[src/rtl/uart_pkg.sv]
// uart_pkg
// Shared definitions for the UART receiver and the planned transmitter:
// parity mode encodings, the receiver state enum and a parity helper.
// No ports; imported with import uart_pkg::*.
package uart_pkg;

  localparam logic [1:0] PAR_NONE = 2'b00;
  localparam logic [1:0] PAR_EVEN = 2'b01;
  localparam logic [1:0] PAR_ODD  = 2'b10;

  typedef enum logic [2:0] {
    ST_IDLE,
    ST_START,
    ST_DATA,
    ST_PARITY,
    ST_STOP1,
    ST_STOP2
  } rx_state_e;

  // Mode 2'b11 is treated the same as no parity.
  function automatic logic parity_enabled(input logic [1:0] mode);
    return (mode == PAR_EVEN) || (mode == PAR_ODD);
  endfunction

  // Narrow words are zero-extended by the caller; the extra zeros do not
  // change the XOR, so one 8-bit helper covers every legal data width.
  function automatic logic parity_ok(input logic [1:0] mode,
                                     input logic [7:0] data,
                                     input logic       par_bit);
    logic ones_odd;
    ones_odd = (^data) ^ par_bit;
    case (mode)
      PAR_EVEN: return !ones_odd;
      PAR_ODD:  return ones_odd;
      default:  return 1'b1;
    endcase
  endfunction

endpackage

[src/rtl/uart_sync_fifo.sv]
// uart_sync_fifo
// Single-clock first-word-fall-through FIFO holding received frames.
// Ports:
//   clk, rst        clock, asynchronous active-low reset
//   push, push_data write request and word
//   pop             read request (ignored while empty)
//   head_data       oldest entry, 0 while empty
//   count           occupancy 0..DEPTH
//   full, empty     occupancy flags
// A push while full is only accepted when a pop happens in the same cycle.
module uart_sync_fifo #(
  parameter int WIDTH = 8,
  parameter int DEPTH = 8
) (
  input  logic                       clk,
  input  logic                       rst,
  input  logic                       push,
  input  logic [WIDTH-1:0]           push_data,
  input  logic                       pop,
  output logic [WIDTH-1:0]           head_data,
  output logic [$clog2(DEPTH):0]     count,
  output logic                       full,
  output logic                       empty
);

  localparam int PW = $clog2(DEPTH);
  localparam int CW = PW + 1;

  logic [WIDTH-1:0] mem_q [DEPTH];
  logic [PW-1:0]    wr_ptr_q, wr_ptr_d;
  logic [PW-1:0]    rd_ptr_q, rd_ptr_d;
  logic [CW-1:0]    count_q, count_d;
  logic             do_push, do_pop;

  assign empty     = (count_q == '0);
  assign full      = (count_q == CW'(DEPTH));
  assign count     = count_q;
  assign head_data = empty ? '0 : mem_q[rd_ptr_q];

  // Pointers wrap naturally because DEPTH is a power of two.
  always_comb begin
    do_pop   = pop && !empty;
    do_push  = push && (!full || do_pop);
    wr_ptr_d = do_push ? wr_ptr_q + PW'(1) : wr_ptr_q;
    rd_ptr_d = do_pop  ? rd_ptr_q + PW'(1) : rd_ptr_q;
    count_d  = count_q;
    if (do_push && !do_pop) begin
      count_d = count_q + CW'(1);
    end else if (do_pop && !do_push) begin
      count_d = count_q - CW'(1);
    end
  end

  always_ff @(posedge clk or negedge rst) begin
    if (!rst) begin
      wr_ptr_q <= '0;
      rd_ptr_q <= '0;
      count_q  <= '0;
    end else begin
      wr_ptr_q <= wr_ptr_d;
      rd_ptr_q <= rd_ptr_d;
      count_q  <= count_d;
    end
  end

  // Storage needs no reset: entries are only visible once counted.
  always_ff @(posedge clk) begin
    if (do_push) begin
      mem_q[wr_ptr_q] <= push_data;
    end
  end

endmodule

[src/rtl/uart_rx_fifo.sv]
// uart_rx_fifo
// Oversampling UART receiver (LSB first, optional parity, 1 or 2 stop bits)
// feeding a FWFT receive FIFO, with sticky error flags.
// Ports:
//   clk, rst                  clock, asynchronous active-low reset
//   tick_div                  clk cycles per oversample tick (0 acts as 1)
//   rx                        asynchronous serial input, idle high
//   parity_mode, stop2        frame format, latched when a start bit is accepted
//   rd_en, rd_data, rd_valid  FIFO read side
//   fifo_count                FIFO occupancy
//   frame_err, parity_err,
//   overrun, clr_err          sticky errors and their clear
//   busy                      receiver is inside a frame
module uart_rx_fifo
  import uart_pkg::*;
#(
  parameter int DATA_BITS  = 8,
  parameter int OVERSAMPLE = 16,
  parameter int DIV_W      = 16,
  parameter int FIFO_DEPTH = 8
) (
  input  logic                          clk,
  input  logic                          rst,
  input  logic [DIV_W-1:0]              tick_div,
  input  logic                          rx,
  input  logic [1:0]                    parity_mode,
  input  logic                          stop2,
  input  logic                          rd_en,
  output logic [DATA_BITS-1:0]          rd_data,
  output logic                          rd_valid,
  output logic [$clog2(FIFO_DEPTH):0]   fifo_count,
  output logic                          frame_err,
  output logic                          parity_err,
  output logic                          overrun,
  input  logic                          clr_err,
  output logic                          busy
);

  localparam int SCW = $clog2(OVERSAMPLE);
  localparam int BCW = $clog2(DATA_BITS);
  localparam logic [SCW-1:0] HALF_TICK = SCW'(OVERSAMPLE / 2 - 1);
  localparam logic [SCW-1:0] LAST_TICK = SCW'(OVERSAMPLE - 1);
  localparam logic [BCW-1:0] LAST_BIT  = BCW'(DATA_BITS - 1);

  logic                 rx_meta_q, rx_sync_q;
  logic [DIV_W-1:0]     tick_cnt_q, tick_cnt_d;
  logic [DIV_W-1:0]     div_q, div_d;
  logic                 tick;
  rx_state_e            state_q, state_d;
  logic [SCW-1:0]       samp_cnt_q, samp_cnt_d;
  logic [BCW-1:0]       bit_cnt_q, bit_cnt_d;
  logic [DATA_BITS-1:0] shift_q, shift_d;
  logic [1:0]           par_mode_q, par_mode_d;
  logic                 two_stop_q, two_stop_d;
  logic                 bad_q, bad_d;
  logic                 push_q, push_d;
  logic                 frame_err_q, frame_err_d;
  logic                 parity_err_q, parity_err_d;
  logic                 overrun_q, overrun_d;
  logic                 sample_pt, fe_evt, pe_evt, ov_evt;
  logic                 fifo_full, fifo_empty;

  // Two-flop synchroniser; resets to the idle (high) line level.
  always_ff @(posedge clk or negedge rst) begin
    if (!rst) begin
      rx_meta_q <= 1'b1;
      rx_sync_q <= 1'b1;
    end else begin
      rx_meta_q <= rx;
      rx_sync_q <= rx_meta_q;
    end
  end

  // The divider value is captured only on a tick, so a new tick_div
  // takes effect at the next wrap. div_q resets to 1 so the first tick
  // loads the programmed value.
  always_comb begin
    tick       = (tick_cnt_q == div_q - DIV_W'(1));
    tick_cnt_d = tick ? '0 : tick_cnt_q + DIV_W'(1);
    div_d      = div_q;
    if (tick) begin
      div_d = (tick_div == '0) ? DIV_W'(1) : tick_div;
    end
  end

  // Frame state machine. sample_pt marks the tick at which the current
  // bit is read: half a bit into START, then one full bit per later bit.
  always_comb begin
    state_d    = state_q;
    samp_cnt_d = samp_cnt_q;
    bit_cnt_d  = bit_cnt_q;
    shift_d    = shift_q;
    par_mode_d = par_mode_q;
    two_stop_d = two_stop_q;
    bad_d      = bad_q;
    push_d     = 1'b0;
    fe_evt     = 1'b0;
    pe_evt     = 1'b0;
    sample_pt  = tick && (samp_cnt_q == ((state_q == ST_START) ? HALF_TICK : LAST_TICK));

    if (state_q != ST_IDLE && tick) begin
      samp_cnt_d = sample_pt ? '0 : samp_cnt_q + SCW'(1);
    end

    case (state_q)
      ST_IDLE: begin
        samp_cnt_d = '0;
        if (tick && !rx_sync_q) begin
          state_d = ST_START;
        end
      end
      ST_START: begin
        if (sample_pt) begin
          if (rx_sync_q) begin
            state_d = ST_IDLE;
          end else begin
            state_d    = ST_DATA;
            bit_cnt_d  = '0;
            bad_d      = 1'b0;
            par_mode_d = parity_mode;
            two_stop_d = stop2;
          end
        end
      end
      ST_DATA: begin
        if (sample_pt) begin
          shift_d = {rx_sync_q, shift_q[DATA_BITS-1:1]};
          if (bit_cnt_q == LAST_BIT) begin
            state_d = parity_enabled(par_mode_q) ? ST_PARITY : ST_STOP1;
          end else begin
            bit_cnt_d = bit_cnt_q + BCW'(1);
          end
        end
      end
      ST_PARITY: begin
        if (sample_pt) begin
          if (!parity_ok(par_mode_q, 8'(shift_q), rx_sync_q)) begin
            bad_d  = 1'b1;
            pe_evt = 1'b1;
          end
          state_d = ST_STOP1;
        end
      end
      ST_STOP1: begin
        if (sample_pt) begin
          if (!rx_sync_q) begin
            bad_d  = 1'b1;
            fe_evt = 1'b1;
          end
          if (two_stop_q) begin
            state_d = ST_STOP2;
          end else begin
            state_d = ST_IDLE;
            push_d  = !bad_q && rx_sync_q;
          end
        end
      end
      ST_STOP2: begin
        if (sample_pt) begin
          if (!rx_sync_q) begin
            fe_evt = 1'b1;
          end
          state_d = ST_IDLE;
          push_d  = !bad_q && rx_sync_q;
        end
      end
      default: state_d = ST_IDLE;
    endcase
  end

  // Sticky flags: a new error in the same cycle as clr_err keeps the flag set.
  // A push into a full FIFO only counts as overrun when no pop frees a slot.
  always_comb begin
    ov_evt       = push_q && fifo_full && !rd_en;
    frame_err_d  = (frame_err_q  && !clr_err) || fe_evt;
    parity_err_d = (parity_err_q && !clr_err) || pe_evt;
    overrun_d    = (overrun_q    && !clr_err) || ov_evt;
  end

  always_ff @(posedge clk or negedge rst) begin
    if (!rst) begin
      tick_cnt_q   <= '0;
      div_q        <= DIV_W'(1);
      state_q      <= ST_IDLE;
      samp_cnt_q   <= '0;
      bit_cnt_q    <= '0;
      shift_q      <= '0;
      par_mode_q   <= PAR_NONE;
      two_stop_q   <= 1'b0;
      bad_q        <= 1'b0;
      push_q       <= 1'b0;
      frame_err_q  <= 1'b0;
      parity_err_q <= 1'b0;
      overrun_q    <= 1'b0;
    end else begin
      tick_cnt_q   <= tick_cnt_d;
      div_q        <= div_d;
      state_q      <= state_d;
      samp_cnt_q   <= samp_cnt_d;
      bit_cnt_q    <= bit_cnt_d;
      shift_q      <= shift_d;
      par_mode_q   <= par_mode_d;
      two_stop_q   <= two_stop_d;
      bad_q        <= bad_d;
      push_q       <= push_d;
      frame_err_q  <= frame_err_d;
      parity_err_q <= parity_err_d;
      overrun_q    <= overrun_d;
    end
  end

  uart_sync_fifo #(
    .WIDTH (DATA_BITS),
    .DEPTH (FIFO_DEPTH)
  ) u_fifo (
    .clk       (clk),
    .rst       (rst),
    .push      (push_q),
    .push_data (shift_q),
    .pop       (rd_en),
    .head_data (rd_data),
    .count     (fifo_count),
    .full      (fifo_full),
    .empty     (fifo_empty)
  );

  assign rd_valid   = !fifo_empty;
  assign frame_err  = frame_err_q;
  assign parity_err = parity_err_q;
  assign overrun    = overrun_q;
  assign busy       = (state_q != ST_IDLE);

endmodule

[config.mk]
export PLATFORM = ihp-sg13g2
export DESIGN_NAME = uart_rx_fifo
export DESIGN_NICKNAME = d
export VERILOG_FILES = /design/src/rtl/uart_pkg.sv /design/src/rtl/uart_sync_fifo.sv /design/src/rtl/uart_rx_fifo.sv
export SDC_FILE = /design/constraint.sdc
export NUM_CORES = 1
export LEC_CHECK = 0
export BUFFER_PORTS_ARGS = -buffer_cell sg13g2_buf_2
export CAP_MARGIN = 20
export CORE_MARGIN = 25
export CORE_UTILIZATION = 55
export CTS_BUF_LIST = sg13g2_buf_8
export CTS_CLUSTER_SIZE = 8
export DETAILED_ROUTE_END_ITERATION = 12
export PLACE_DENSITY = 0.72
export SLEW_MARGIN = 20
export SYNTH_ARGS = -nofsm -noshare
export SYNTH_HDL_FRONTEND = slang
export SYNTH_SLANG_ARGS = --single-unit
[constraint.sdc]
create_clock -name clk -period 3.4 [get_ports clk]
set_input_delay 0.17 -clock clk [delete_from_list [all_inputs] [get_ports clk]]
set_output_delay 0.17 -clock clk [all_outputs]
set_load 0.1 [all_outputs]
==> metrics.txt <==
largest net degree at the start of global routing=17; most used cell, CP=buf_1; status=finished, violations left; Seq/Total Area, Yosys=52.3%; Reg clk slew, reported paths=30 ps; Netlist Area Pre-Place=12,600 um^2; Hold Crit Endpoint=parity_err$_DFF_PN0_; Setup Skew=4.65 ps; Net count, final=790; critical path endpoint category=flop; min-delay worst type=input pin to flop; setup bufs post-CTS=0; Sink Count=134; die area=40,400 um^2; Ports=41; Core Rows=39; endpoints failing hold=0; worst min-delay path startpoint=clr_err; DR pass1 iterations=4; via count=4,824; final-report max-slew violation count=0; area leader, netlist=dfrbpq_1; GR Overflow Total=0; FF-to-FF End=tick_cnt_q[3]$_DFF_PN0_; synth unique cells=35; Top Family by Delay on Critical Path=simple AND/OR/NAND/NOR gates; critical path class=flop to flop; Area growth syn-to-layout=14.7%; fraction of layout cells with a size suffix above 1=12.5%; slew at the pin closest to its max-slew limit=616 ps; Levels on crit path=10; crit path buf inv count=3; Final HPWL DP=14.7 mm; most common cell after layout, fill and taps aside=dfrbpq_1; max-fanout violation count=1; DR DRC count=0; CTS H-tree lvls=5; hold depth=2; Slew Limit Headroom=75.4%; number of warnings issued by yosys=1; initial antenna violation count=0; gr usage total=6.89%; Mapped Cells=628; FF-to-FF setup slack=870 ps; CP max FO=8; worst-case reg-to-reg path depth=10; CTS Buffer Depth=3; Synth area leaders=dfrbpq_1 (52%), mux2_1 (14%), mux4_1 (4.9%); CTS tree=done; Die H=201 um; setup_tns=0 ps; TritonCTS Buffers=49; Detail Route Antenna Nets=0; mean post-synth cell area=20.0 um^2; diode count=0; CP required=3580 ps; Layout fillers=1,043; most frequent cells in the layout=dfrbpq_1 (134), mux2_1 (94), tiehi (64); drt wl/cell=25.7 um; Clk Latency, worst-skew pair=300 ps; Leakage Power=576 nW; slowest stage delay, CP=400 ps; crit path cell chain=nand2b_2 -> nor4_2 -> mux2_1 -> a221oi_1 -> nand4_1 -> nor2_2 -> buf_1 -> buf_1 -> buf_1 -> nor2_1; PD cells=259 nW/um^2; RSZ-0062 raised after global routing=false; min Tclk post-route=2530 ps; post-DR vias/cell=6.26; Initial Util=56.7%; Max stage delay cell, worst path=nand4_1; Synth top area share=52.3%; ratio of final minimum period to clock period=74.5%; worst reg2reg path startpoint=div_q[1]$_DFFE_PN0P_; first-pass GRT wire length=32.2 mm; max cap viols=0; violated checks=max-fanout violations; CP Launch Type=flop; CP Data Arrival Time=2710 ps; routed wire length=19.8 mm; Peak VDD IR=2.98 mV; final setup fails=0; Max Fclk=395 MHz; register bit total from synthesis=134; CTS Root Cell=buf_8; PortBufs=40; WHS=29.9 ps; RD Place Congestion=0.481; Die Wd=201 um; initial DRC count=285; num tapcells=0; Core Area=22,100 um^2; number of global-route vias before repair=5,108
-- worst max-delay path by stage --
stage,startpoint,end,slack [ps]
6_report,div_q[1]$_DFFE_PN0P_,tick_cnt_q[3]$_DFF_PN0_,870
3_3_place_gp,div_q[1]$_DFFE_PN0P_,tick_cnt_q[2]$_DFF_PN0_,990
5_1_grt,div_q[1]$_DFFE_PN0P_,tick_cnt_q[3]$_DFF_PN0_,610
2_1_floorplan,u_fifo.rd_ptr_q[0]$_DFFE_PN0P_,rd_data[0],1480
4_1_cts,div_q[1]$_DFFE_PN0P_,tick_cnt_q[3]$_DFF_PN0_,870
3_5_place_dp,div_q[1]$_DFFE_PN0P_,tick_cnt_q[3]$_DFF_PN0_,880
-- cell usage after synthesis, drive strengths merged --
cell type / count
a21o: 3
a21oi: 25
a221oi: 1
a22oi: 7
and2: 6
and3: 9
and4: 2
buf: 54
dfrbpq: 134
inv: 23
mux2: 94
mux4: 16
nand2: 37
nand2b: 15
nand3: 19
nand3b: 3
nand4: 9
nor2: 44
nor2b: 14
nor3: 20
nor4: 17
o21ai: 18
or2: 4
or3: 2
or4: 4
tiehi: 1
xnor2: 32
xor2: 15
-- logic make-up after synthesis --
family | count (synthesis) | synth area share, %
AO/OA/AOI/OAI | 54 | 4.13
XOR/XNOR | 47 | 5.43
flip-flops | 134 | 52.3
multiplexers | 110 | 18.4
AND/OR/NAND/NOR | 205 | 15.1
other | 1 | 0.0578
buffers and inverters | 77 | 4.52
-- routing by layer --
metal	wire length (um)	GRT usage [%]	vias up
Metal3	8540	10.7	103
Metal5	13	0	-
Metal4	581	0.0111	4
Metal2	10600	17.6	2192
Metal1	-	-	2525
-- through the flow --
| stage | power [W] | area [um^2] | std cells | worst slack, ps | utilization [%] |
|---|---|---|---|---|---|
| after detailed placement | 0.00218 | 13200 | 714 | 876 | 59.6 |
| after floorplan | 0.00216 | 13000 | 691 | 1480 | - |
| final | 0.00373 | 14400 | 770 | 867 | 65.0 |
| after global placement | 0.00218 | 13200 | 714 | 993 | 59.6 |
| after global routing | 0.00382 | 14400 | 770 | 610 | 65.0 |
| after CTS | 0.00375 | 14400 | 770 | 868 | 65.0 |
-- what timing repair did --
| action | 4_1_cts | 5_1_grt |
|---|---|---|
| gates resized for setup | 0 | 0 |
| endpoints found under the setup margin | 0 | 0 |
| hold endpoints to repair | 1 | 0 |
| hold buffers | 1 | 0 |
-- power by group --
group / switching (W) / total, W / internal [W]
clock: 0.000501 / 0.00156 / 0.00106
combinational: 0.0000272 / 0.0000388 / 0.0000115
sequential: 0.000000712 / 0.00213 / 0.00213
-- worst register-to-register path, delay by kind of cell (launching register included) --
kind / cells / stage delay, ps
buffers and inverters: 3 / 630
flip-flops: 1 / 210
AO/OA/AOI/OAI: 1 / 160
AND/OR/NAND/NOR: 5 / 1180
multiplexers: 1 / 230
-- state kept, by name, summed over array words and instances (netlist names), 2 cells and up --
register / cells
state_q: 3
shift_q: 8
samp_cnt_q: 4
u_fifo.wr_ptr_q: 3
u_fifo.mem_q: 64
u_fifo.count: 4
par_mode_q: 2
u_fifo.rd_ptr_q: 3
div_q: 16
bit_cnt_q: 3
tick_cnt_q: 16
-- area by class of cell --
type	instances	area, um^2	share of cell area, %
Clock buffer	49	1160	8.02
Tie cell	64	464	3.22
Sequential cell	134	6560	45.6
Inverter	23	125	0.869
Multi-Input combinational cell	416	5420	37.6
Timing Repair Buffer	78	648	4.50
Clock inverter	6	32.7	0.227
Power figures use the tool's default switching activity.
